`src/rtl/delay_tap_ctrl_if.sv`:
```
// delay_tap_ctrl_if: data, config and status bundle for delay_tap_ctrl.
// DELAY_TAP_CTRL_STATS_EN adds the drop_cnt / rej_cnt status counters.
interface delay_tap_ctrl_if #(
  parameter int WIDTH = 8,
  parameter int CNT_W = 5
);
  logic             ena;
  logic [WIDTH-1:0] d;
  logic             d_valid;
  logic             cfg_stb;
  logic [CNT_W-1:0] cfg_delay;
  logic             cfg_ack;
  logic             cfg_err;
  logic             busy;
  logic [CNT_W-1:0] cur_delay;
  logic [WIDTH-1:0] q;
  logic             q_valid;
`ifdef DELAY_TAP_CTRL_STATS_EN
  logic [15:0]      drop_cnt;
  logic [15:0]      rej_cnt;

  modport master (
    output ena, d, d_valid,
    output cfg_stb, cfg_delay,
    input  cfg_ack, cfg_err, busy,
    input  cur_delay, q, q_valid,
    input  drop_cnt, rej_cnt
  );

  modport slave (
    input  ena, d, d_valid,
    input  cfg_stb, cfg_delay,
    output cfg_ack, cfg_err, busy,
    output cur_delay, q, q_valid,
    output drop_cnt, rej_cnt
  );
`else
  modport master (
    output ena, d, d_valid,
    output cfg_stb, cfg_delay,
    input  cfg_ack, cfg_err, busy,
    input  cur_delay, q, q_valid
  );

  modport slave (
    input  ena, d, d_valid,
    input  cfg_stb, cfg_delay,
    output cfg_ack, cfg_err, busy,
    output cur_delay, q, q_valid
  );
`endif
endinterface

```
`src/rtl/delay_tap_ctrl.sv`:
```
// delay_tap_ctrl: retunable delay line with flush/refill sequencing.
// DELAY_TAP_CTRL_STATS_EN adds dropped/rejected request counters.
module delay_tap_ctrl #(
  parameter int WIDTH         = 8,
  parameter int MAX_CYCLES    = 16,
  parameter int DEFAULT_DELAY = 1,
  parameter int CNT_W         = $clog2(MAX_CYCLES+1)
) (
  input logic              clk,
  input logic              rst,
  delay_tap_ctrl_if.slave  bus
);

  typedef enum logic [1:0] {
    S_RUN,
    S_FLUSH,
    S_FILL
  } state_t;

  localparam logic [CNT_W-1:0] MAXD = CNT_W'(MAX_CYCLES);
  localparam logic [CNT_W-1:0] DEFD = CNT_W'(DEFAULT_DELAY);

  state_t           state, state_n;
  logic [CNT_W-1:0] cur_delay;
  logic [CNT_W-1:0] fcnt;
  logic             ack, err;
  logic             ack_n, err_n;
  logic             load, flush;
  logic             fill_clr, fill_inc;

  logic [WIDTH-1:0]      sd [MAX_CYCLES];
  logic [MAX_CYCLES-1:0] sv;

  logic [WIDTH-1:0] tap_d;
  logic             tap_v;
  logic             busy;

  assign busy = (state != S_RUN);

  // Next state and control strobes of the retune sequencer
  always_comb begin
    state_n  = state;
    ack_n    = 1'b0;
    err_n    = 1'b0;
    load     = 1'b0;
    flush    = 1'b0;
    fill_clr = 1'b0;
    fill_inc = 1'b0;
    unique case (state)
      S_RUN: begin
        if (bus.cfg_stb) begin
          if (bus.cfg_delay > MAXD) begin
            ack_n = 1'b1;
            err_n = 1'b1;
          end else begin
            load    = 1'b1;
            state_n = S_FLUSH;
          end
        end
      end
      S_FLUSH: begin
        flush    = 1'b1;
        fill_clr = 1'b1;
        if (cur_delay == '0) begin
          state_n = S_RUN;
          ack_n   = 1'b1;
        end else begin
          state_n = S_FILL;
        end
      end
      S_FILL: begin
        if (bus.ena) begin
          if (fcnt == cur_delay - CNT_W'(1)) begin
            state_n = S_RUN;
            ack_n   = 1'b1;
          end else begin
            fill_inc = 1'b1;
          end
        end
      end
      default: state_n = S_RUN;
    endcase
  end

  // Sequencer state, active delay, fill counter and ack pulse
  always_ff @(posedge clk) begin
    if (rst) begin
      state     <= S_RUN;
      cur_delay <= DEFD;
      fcnt      <= '0;
      ack       <= 1'b0;
      err       <= 1'b0;
    end else begin
      state <= state_n;
      ack   <= ack_n;
      err   <= err_n;
      if (load)
        cur_delay <= bus.cfg_delay;
      if (fill_clr)
        fcnt <= '0;
      else if (fill_inc)
        fcnt <= fcnt + CNT_W'(1);
    end
  end

  // Shift stages; a flush invalidates every stage but keeps data
  always_ff @(posedge clk) begin
    if (rst) begin
      for (int i = 0; i < MAX_CYCLES; i++)
        sd[i] <= '0;
      sv <= '0;
    end else begin
      if (bus.ena) begin
        sd[0] <= bus.d;
        for (int i = 1; i < MAX_CYCLES; i++)
          sd[i] <= sd[i-1];
      end
      if (flush) begin
        sv <= '0;
      end else if (bus.ena) begin
        sv[0] <= bus.d_valid;
        for (int i = 1; i < MAX_CYCLES; i++)
          sv[i] <= sv[i-1];
      end
    end
  end

  // Output tap: delay 0 bypasses the stages entirely
  always_comb begin
    tap_d = bus.d;
    tap_v = bus.d_valid;
    for (int i = 0; i < MAX_CYCLES; i++) begin
      if (cur_delay == CNT_W'(i + 1)) begin
        tap_d = sd[i];
        tap_v = sv[i];
      end
    end
  end

  assign bus.q         = tap_d;
  assign bus.q_valid   = tap_v & ~busy;
  assign bus.busy      = busy;
  assign bus.cfg_ack   = ack;
  assign bus.cfg_err   = err;
  assign bus.cur_delay = cur_delay;

`ifdef DELAY_TAP_CTRL_STATS_EN
  logic [15:0] drop_cnt;
  logic [15:0] rej_cnt;

  // Saturating counts of dropped and rejected requests
  always_ff @(posedge clk) begin
    if (rst) begin
      drop_cnt <= '0;
      rej_cnt  <= '0;
    end else begin
      if (busy && bus.cfg_stb && drop_cnt != 16'hFFFF)
        drop_cnt <= drop_cnt + 16'd1;
      if (err_n && rej_cnt != 16'hFFFF)
        rej_cnt <= rej_cnt + 16'd1;
    end
  end

  assign bus.drop_cnt = drop_cnt;
  assign bus.rej_cnt  = rej_cnt;
`endif

endmodule

```
`src/flat_wrapper.sv`:
```
// flat-port wrapper written by rule: the top's interface ports become plain ports
module delay_tap_ctrl_flat 
#(
  parameter int WIDTH         = 8,
  parameter int MAX_CYCLES    = 16,
  parameter int DEFAULT_DELAY = 1,
  parameter int CNT_W         = $clog2(MAX_CYCLES+1)
)
  (clk, rst, bus_ena, bus_d, bus_d_valid, bus_cfg_stb, bus_cfg_delay, bus_cfg_ack, bus_cfg_err, bus_busy, bus_cur_delay, bus_q, bus_q_valid);
  delay_tap_ctrl_if #(.WIDTH(WIDTH), .CNT_W(CNT_W)) bus_i ();
  input logic clk;
  input logic rst;
  input wire logic [$bits(bus_i.ena)-1:0] bus_ena;
  input wire logic [$bits(bus_i.d)-1:0] bus_d;
  input wire logic [$bits(bus_i.d_valid)-1:0] bus_d_valid;
  input wire logic [$bits(bus_i.cfg_stb)-1:0] bus_cfg_stb;
  input wire logic [$bits(bus_i.cfg_delay)-1:0] bus_cfg_delay;
  output wire logic [$bits(bus_i.cfg_ack)-1:0] bus_cfg_ack;
  output wire logic [$bits(bus_i.cfg_err)-1:0] bus_cfg_err;
  output wire logic [$bits(bus_i.busy)-1:0] bus_busy;
  output wire logic [$bits(bus_i.cur_delay)-1:0] bus_cur_delay;
  output wire logic [$bits(bus_i.q)-1:0] bus_q;
  output wire logic [$bits(bus_i.q_valid)-1:0] bus_q_valid;
  assign bus_i.ena = bus_ena;
  assign bus_i.d = bus_d;
  assign bus_i.d_valid = bus_d_valid;
  assign bus_i.cfg_stb = bus_cfg_stb;
  assign bus_i.cfg_delay = bus_cfg_delay;
  assign bus_cfg_ack = bus_i.cfg_ack;
  assign bus_cfg_err = bus_i.cfg_err;
  assign bus_busy = bus_i.busy;
  assign bus_cur_delay = bus_i.cur_delay;
  assign bus_q = bus_i.q;
  assign bus_q_valid = bus_i.q_valid;
  delay_tap_ctrl #(.WIDTH(WIDTH), .MAX_CYCLES(MAX_CYCLES), .DEFAULT_DELAY(DEFAULT_DELAY), .CNT_W(CNT_W)) u_core (.clk(clk), .rst(rst), .bus(bus_i));
endmodule
```
`config.mk`:
```
export PLATFORM = ihp-sg13g2
export DESIGN_NAME = delay_tap_ctrl_flat
export DESIGN_NICKNAME = d
export VERILOG_FILES = /design/src/rtl/delay_tap_ctrl_if.sv /design/src/rtl/delay_tap_ctrl.sv /design/src/flat_wrapper.sv
export SDC_FILE = /design/constraint.sdc
export NUM_CORES = 1
export LEC_CHECK = 0
export BUFFER_PORTS_ARGS = -buffer_cell sg13g2_buf_2
export CORE_ASPECT_RATIO = 1.4
export CORE_UTILIZATION = 45
export DETAILED_ROUTE_END_ITERATION = 12
export PLACE_DENSITY = 0.61
export SYNTH_ARGS = -nofsm -noshare
export SYNTH_HDL_FRONTEND = slang
export SYNTH_SLANG_ARGS = --single-unit
```
`constraint.sdc`:
```
create_clock -name clk -period 1.3 [get_ports clk]
set_input_delay 0.195 -clock clk [delete_from_list [all_inputs] [get_ports clk]]
set_output_delay 0.195 -clock clk [all_outputs]
set_load 0.03 [all_outputs]
```
## After elaboration in Yosys (flattened, before gate mapping)

Memory sizes are Yosys's and may differ from the RTL's.
Cells that the tools add are included.

| storage, ports and cells | value |
|---|---|
| register bits after elaboration | 30 |
| RAM bits | 128 |
| input bits | 18 |
| memories | 1 |

| cells by class | value |
|---|---|
| add/sub/neg operators | 2 |
| magnitude comparators | 1 |
| eq/ne operators | 23 |
| muxes and demuxes | 72 |
| bitwise gates (word level) | 19 |
| reductions and logical operators | 6 |

Memories:

| name | depth | bits a word | rd ports | clocked after memory_dff | write ports | line | text |
|---|---|---|---|---|---|---|---|
| u_core.sd | 16 | 8 | 16 | 0 | 16 | delay_tap_ctrl.sv:31 | `logic [WIDTH-1:0] sd [MAX_CYCLES];` |

Operators by type and width:

| operator | number |
|---|---|
| two-way mux 8 bit | 32 |
| == test 5 x 4 -> 1 bit, second input constant | 8 |
| two-way mux 1 bit | 33 |
| == test 5 x 3 -> 1 bit, second input constant | 4 |
| OR 1 bit | 16 |
| == test 5 x 2 -> 1 bit, second input constant | 2 |
| two-way mux 2 bit | 5 |
| != test 2 bit, second input constant | 3 |
| case mux 2 bit (3 select lines) | 1 |
| adder 5 x 1 -> 5 bit, second input constant | 1 |
| == test 5 x 1 -> 1 bit, second input constant | 1 |
| == test 5 bit | 1 |
| == test 5 bit, second input constant | 1 |
| > comparator 5 bit, second input constant | 1 |
| logical NOT 5 bit | 1 |
| subtractor 5 x 1 -> 5 bit, second input constant | 1 |
| AND reduction 4 bit | 1 |
| OR reduction 2 bit | 2 |
| case mux 1 bit (3 select lines) | 1 |
| == test 2 x 1 -> 1 bit, second input constant | 1 |
| == test 2 bit, second input constant | 1 |
| logical NOT 2 bit | 1 |
| != test 2 x 1 -> 1 bit, second input constant | 1 |
| inverter 1 bit | 2 |
| 2 further kinds | 2 |

## Logic depth before layout (Yosys ltp)

Gate-level depths: netlist of the first run.

| depth | value |
|---|---|
| depth after elaboration | 18 |
| depth in mapped cells | 10 |

## Least setup slack after synthesis of the first run

Ideal clock, no wire load.

| timing | value |
|---|---|
| path type | register -> output |
| from | register u_core.cur_delay[1] (netlist: u_core.bus.cur_delay[1]) |
| to | output bus_q[5] |
| arrival | 1,360 ps |
| data required time | 1,105 ps |
| path slack | -255 ps |
| stages on the path, launching flop included | 9 |
| path buffers | 2 |
| cells stage by stage | dfrbpq_1 buf_16 buf_16 nand2_1 nor2_2 a21o_1 a22oi_1 or2_1 a221oi_1 |

| between the ends | value |
|---|---|
| cells in the longest elaborated chain, start to end | 17 |
| elaborated cells between the ends (all ways) | 32 |
| those cells by class | eq/ne (16); mux (16) |

Ends and longest elaborated chain:

| element | line | text |
|---|---|---|
| start, declared | delay_tap_ctrl.sv:24 | `logic [CNT_W-1:0] cur_delay;` |
| start signal, assigned | delay_tap_ctrl.sv:98 | `cur_delay <= bus.cfg_delay;` |
| == test 5 x 1 -> 1 bit | delay_tap_ctrl.sv:133 | `if (cur_delay == CNT_W'(i + 1)) begin` |
| two-way mux 8 bit (15 in series) | delay_tap_ctrl.sv:133 |  |
| two-way mux 8 bit (*) | delay_tap_ctrl.sv:133 |  |
| end, declared | flat_wrapper.sv:22 | `output wire logic [$bits(bus_i.q)-1:0] bus_q;` |

Mark *: on every way between the ends. The rest lies on a longest branch, timed or not.

## Worst setup path in the final report of the first run

Same ends and word-level chain as after synthesis.

==> results.yml, run 1 <==
grt:
  grt.overflow.total: 0
  grt_use_total_pct: 9.42
  grt_pass1_vias: 8672
  grt_pass1_wl_um: 56300
  grt_start_max_net_pins: 17
  antenna_found_initial: 0
worst_hold_path:
  min_path_type: "in2reg"
  min_path_cells: 3
  hold_path.startpoint: "bus_d[2]"
  whs_endpoint: "u_core.sd[0][2]$_SDFFCE_PN0P_"
sta:
  max-slew-margin-rel_pct: 92.0
  period_minus_slack_ns: 1.91
  finalSetupViolations: 16
  hold_viol: 0
  drv_slew: 0
  fin_crit_sh_pct: 147
  rsz0062_at_grt: "true"
  fmax_ghz: 0.525
  whs_ns: 0.0214
  fin_ws_ns: -0.606
  drv_fanout: 1
  tightest_slew_ns: 0.200
  skew_ns: 0.00825
clocking:
  clockBufferDepth: 3
  cts_tree: "done"
  cts_root_buffer: "buf_8"
  path_clk_slew_ns: 0.03
  clock_latency_ns: 0.38
  htreeDepth: 5
  numCtsBuffers: 49
  cts_sinks: 158
worst_setup_path:
  r2r_cells: 10
  path_max_fanout: 5
  critPathLaunchType: "flop"
  worstPathArrival_ns: 1.71
  rr_startpoint: "u_core.bus.cur_delay[1]$_SDFFE_PP0P_"
  timing.rr.end: "u_core.fcnt[4]$_SDFFE_PP0P_"
  reg2reg_slack_ns: -0.13
  crit_type: "reg2out"
  cp.required_ns: 1.11
  cp-end-kind: "primary output"
placed_design:
  port_buffers: 34
  dp_hpwl_um: 27600
  routabilityCongestion: 0.471
die:
  chipWidth_um: 197
  rows: 59
  design.die.area_mm2: 0.0514
  start_util_pct: 45.8
  die_height_um: 261
  nWellTaps: 0
  io-pin-count: 35
  core_mm2: 0.0360
routing:
  drt_first_pass_iters: 5
  wl_per_cell_um: 23.5
  postRouteAntennaNets: 0
  wirelength_um: 35900
  drc_errors: 0
  dr.first_iter.drc_count: 525
  viasPerCell: 5.69
  vias: 8688
power_and_ir_drop:
  power-per-cell-area_mw_per_mm2: 625
  max-vdd-ir-drop_uv: 12300
  swShare_pct: 18.1
  comb_power_share_pct: 9.4
  power_frac_clock_pct: 40.2
  internal_power_mw: 10.8
  power.leakage_nw: 1030
  p_switching_mw: 2.39
  p_seq_share_pct: 50.4
synthesis:
  ys_ff_latch: 158
  syn_area_mm2: 0.0165
  yosys_warnings: 1
  syn_avg_cell_area_um2: 14.8
  yosysUniqueCellTypes: 37
  postSynthCellCount: 1115
  yosysSeqAreaShare_pct: 47.0
outcome:
  outcome: "complete, but fails checks"
  violations: "fanout limit, setup timing"
layout:
  utilization_pct: 58.9
  final_common_cell: "buf_1"
  num_antenna_cells: 0
  syn_to_final_growth_pct: 28.7
  final_cell_mix: "buf_1 (182), a21oi_1 (172), nand2b_1 (158), tiehi (158), dfrbpq_1 (153)"
  nets: 1543
  drive_gt1_share_pct: 13.4
flow_run:
  maxCapViolations: 0
[kinds of logic after synthesis]
kind of cell	Yosys count	share of synthesized area [%]
other	1	0.0441
muxes	14	1.54
AOI/OAI and AO/OA	322	19.3
xor gates and xnor gates	6	0.529
buffers and inverters	135	6.89
DFF	158	47.0
and+or+nand+nor	479	24.7
[worst max-delay path, stage by stage (launching register included)]
cell,delay (ns)
dfrbpq_2,0.22
buf_8,0.09
nand3b_1,0.12
a21o_1,0.13
a221oi_1,0.20
buf_1,0.13
nor2_2,0.04
nor3_2,0.12
a221oi_1,0.13
buf_2,0.14
[synthesized netlist by cell type (all sizes together)]
library cell / number / share of area [%]
a21o: 17 / 1.3
a21oi: 175 / 9.7
a221oi: 18 / 1.6
a22oi: 48 / 3.2
and2: 6 / 0.33
and3: 2 / 0.15
buf: 94 / 5.5
dfrbpq: 158 / 47
inv: 41 / 1.4
mux2: 14 / 1.5
nand2: 153 / 6.8
nand2b: 161 / 8.9
nand3: 18 / 0.99
nand3b: 4 / 0.31
nand4: 1 / 0.066
nor2: 75 / 3.4
nor2b: 28 / 1.6
nor3: 14 / 0.82
nor4: 6 / 0.66
o21ai: 64 / 3.5
or2: 9 / 0.50
or4: 2 / 0.18
tiehi: 1 / 0.044
xnor2: 4 / 0.35
xor2: 2 / 0.18
[state kept, by name, indices dropped and copies added, names as in the netlist]
| signal | flops |
|---|---|
| u_core.bus.cfg_ack | 1 |
| u_core.bus.cfg_err | 1 |
| u_core.bus.cur_delay | 5 |
| u_core.fcnt | 5 |
| u_core.sd | 128 |
| u_core.state | 2 |
| u_core.sv | 16 |
[worst max path at each step]
stage / startpoint / end / slack, ns
after floorplan: u_core.bus.cur_delay[3]$_SDFFE_PP0P_ / bus_q[5] / -0.17
after global placement: u_core.bus.cur_delay[1]$_SDFFE_PP0P_ / bus_q[5] / -0.38
after detailed placement: u_core.bus.cur_delay[1]$_SDFFE_PP0P_ / bus_q[5] / -0.33
after CTS: u_core.bus.cur_delay[1]$_SDFFE_PP0P_ / bus_q[7] / -0.59
after global routing: u_core.bus.cur_delay[1]$_SDFFE_PP0P_ / bus_q[7] / -0.73
final: u_core.bus.cur_delay[1]$_SDFFE_PP0P_ / bus_q[5] / -0.61
[power groups by stage]
stage | Clock [mW] | Sequential [mW] | Combinational (mW)
detailed placement | 0 | 6.72 | 1.15
CTS | 5.39 | 6.67 | 1.21
global placement | 0 | 6.72 | 1.14
global route | 5.63 | 6.67 | 1.36
floorplan | 0 | 6.72 | 0.723
finish | 5.32 | 6.67 | 1.25
[through the flow]
step                      setup TNS [ns]  area, µm²  std cells  setup slack (ns)  power (mW)
final                              -5.77      21200       1526            -0.606        13.2
after global routing               -7.62      21200       1526            -0.731        13.7
after CTS                          -8.22      20900       1515            -0.589        13.3
after detailed placement           -3.04      19100       1443            -0.328        7.87
after global placement             -2.86      19100       1443            -0.379        7.86
after floorplan                   -0.818      17700       1272            -0.170        7.45
[metal layers]
layer	GRT usage, %	routed length [µm]
Metal2	25.2	20200
Metal3	13.6	14200
Metal4	0.103	1470
Metal5	0	0
[area by class of cell]
cell class              count  area [µm²]
tie cells                 158        1150
multi-input cells         821        7670
clock inverters             2        10.9
flip-flops and latches    158        7750
inverters                  41         227
clock buffers              50        1510
fillers                  2032       14800
repair buffers            296        2870
[what timing repair did]
| item | 4_1_cts | 5_1_grt |
|---|---|---|
| gates resized for setup | 28 | 37 |
| setup endpoints to repair | 16 | 20 |
| setup buffers | 20 | 20 |
| pin swaps | 25 | 31 |
| gates cloned | 0 | 0 |
| hold buffers | 2 | 1 |
| hold endpoints to repair | 2 | 1 |
Power figures use the tool's default switching activity.
==> inputs of run 2 (changes only) <==
CORE_ASPECT_RATIO = not set   (was 1.4)
==> results.yml, run 2 (synthesis gave the netlist of run 1 again) <==
outcome:
  outcome: "complete, but fails checks"
  violations: "fanout limit, setup timing"
power_and_ir_drop:
  p_switching_mw: 2.42
  max-vdd-ir-drop_uv: 11600
  comb_power_share_pct: 9.4
  p_seq_share_pct: 50.3
  power-per-cell-area_mw_per_mm2: 627
  swShare_pct: 18.3
  power_frac_clock_pct: 40.3
  internal_power_mw: 10.8
  power.leakage_nw: 1030
  p_total_mw: 13.3
die:
  start_util_pct: 45.7
  nWellTaps: 0
  core_mm2: 0.0360
  rows: 50
  io-pin-count: 35
  chipWidth_um: 226
  design.die.area_mm2: 0.0512
  die_height_um: 226
routing:
  drt-metal2-wl_um: 18800
  wirelength_um: 35900
  drc_errors: 0
  top_layer_used: "Metal4"
  viasPerCell: 5.59
  wl_metal4_um: 960
  postRouteAntennaNets: 0
  vias: 8553
  wl_metal3_um: 16200
  dr.first_iter.drc_count: 396
  wl_per_cell_um: 23.5
  drt_first_pass_iters: 4
worst_setup_path:
  reg2reg_slack_ns: -0.13
  cp-end-kind: "primary output"
  crit_type: "reg2out"
  cp.required_ns: 1.11
  path_max_fanout: 7
  worstPathArrival_ns: 1.77
  critPathLaunchType: "flop"
grt:
  antenna_found_initial: 0
  grt_pass1_vias: 8664
  grt.overflow.total: 0
  grt_pass1_wl_um: 56100
  grt_use_total_pct: 9.31
  grt_start_max_net_pins: 17
clocking:
  cts_root_buffer: "buf_8"
  htreeDepth: 5
  clockBufferDepth: 3
  clock_latency_ns: 0.37
  numCtsBuffers: 49
  path_clk_slew_ns: 0.03
  cts_tree: "done"
  cts_sinks: 158
sta:
  finalSetupViolations: 14
  drv_slew: 0
  period_minus_slack_ns: 1.96
  rsz0062_at_grt: "true"
  hold_viol: 0
  max-slew-margin-rel_pct: 89.6
  tightest_slew_ns: 0.262
  skew_ns: 0.00870
  finalSetupTns_ns: -5.99
  drv_fanout: 1
  fin_crit_sh_pct: 151
  fmax_ghz: 0.510
  fin_ws_ns: -0.661
layout:
  final_common_cell: "buf_1"
  largestRegisters: "u_core.sd x128, u_core.sv x16"
  nets: 1545
  num_antenna_cells: 0
  fin_cells: 1529
  regMostFlops: "u_core.sd"
  largest_register_ffs: 128
  syn_to_final_growth_pct: 28.5
  drive_gt1_share_pct: 12.8
  final_cell_mix: "buf_1 (197), a21oi_1 (174), nand2b_1 (158), tiehi (158), dfrbpq_1 (153)"
placed_design:
  dpl.cell_count: 1460
  dp_hpwl_um: 27500
  port_buffers: 34
  routabilityCongestion: 0.461
flow_run:
  maxCapViolations: 0
worst_hold_path:
  min_path_type: "in2reg"
[run 2: cell types whose count changed in the layout (fill, tap and decap cells not counted), moves of 2 or more]
cell | previous run | this run
nor2_2 | 12 | 14
nor2_1 | 63 | 61
buf_1 | 182 | 197
a21oi_1 | 172 | 174
buf_2 | 70 | 61
dlygate4sd3_1 | 3 | 0
a21oi_2 | 3 | 1
[run 2: final cells by class]
class,count,area (µm²)
tie cells,158,1150
inverters,41,225
multi-input cells,821,7660
clock buffers,51,1520
clock inverters,2,10.9
repair buffers,298,2840
flip-flops and latches,158,7750
fillers,2038,14900
[run 2: timing repair]
action                     4_1_cts  5_1_grt
resized for setup               38       34
pin swaps                       28       18
setup endpoints to repair       16       18
setup buffers                   12       12
hold buffers                     0        0
[run 2: path summary, 6_finish.rpt]
| check | start | to | cells past startpoint |
|---|---|---|---|
| setup reg to reg | u_core.bus.cur_delay[2]$_SDFFE_PP0P_ | u_core.fcnt[3]$_SDFFE_PP0P_ | 10 |
| hold reg to reg | u_core.sd[1][0]$_SDFFCE_PN0P_ | u_core.sd[1][8]$_SDFFCE_PN0P_ | 2 |
| setup / recovery | u_core.bus.cur_delay[1]$_SDFFE_PP0P_ | bus_q[5] | 8 |
| hold / removal | bus_d[0] | u_core.sd[0][0]$_SDFFCE_PN0P_ | 3 |
[run 2: metal layers]
metal   GRT usage [%]  vias up
Metal3           15.2      158
Metal2           22.7     3835
Metal4          0.103        0
Metal1              -     4560
Metal5              0        -
[run 2: through the flow]
stage	hold slack [ns]	setup WS (ns)	utilization (%)	instance area (µm²)
global placement	0.296	-0.295	53.1	19100
detailed placement	0.300	-0.308	53.1	19100
finish	0.0232	-0.661	58.8	21200
global route	0.00914	-0.762	58.8	21200
CTS	0.00386	-0.667	58.0	20900
floorplan	0.281	-0.170	-	17700
[run 2: power by group through the flow]
stage / Clock (mW) / Sequential, mW / Combinational (mW)
after floorplan: 0 / 6.72 / 0.723
after global placement: 0 / 6.72 / 1.16
after detailed placement: 0 / 6.72 / 1.16
after CTS: 5.39 / 6.67 / 1.20
after global routing: 5.63 / 6.67 / 1.35
final: 5.35 / 6.67 / 1.25
[run 2: critical path: stages, from the launching register on]
cell and delay, ns:
dfrbpq_2 0.24, buf_8 0.10, nor2_1 0.04, or4_1 0.17
buf_4 0.11, a221oi_1 0.24, nor3_2 0.07, a221oi_1 0.23
buf_2 0.18
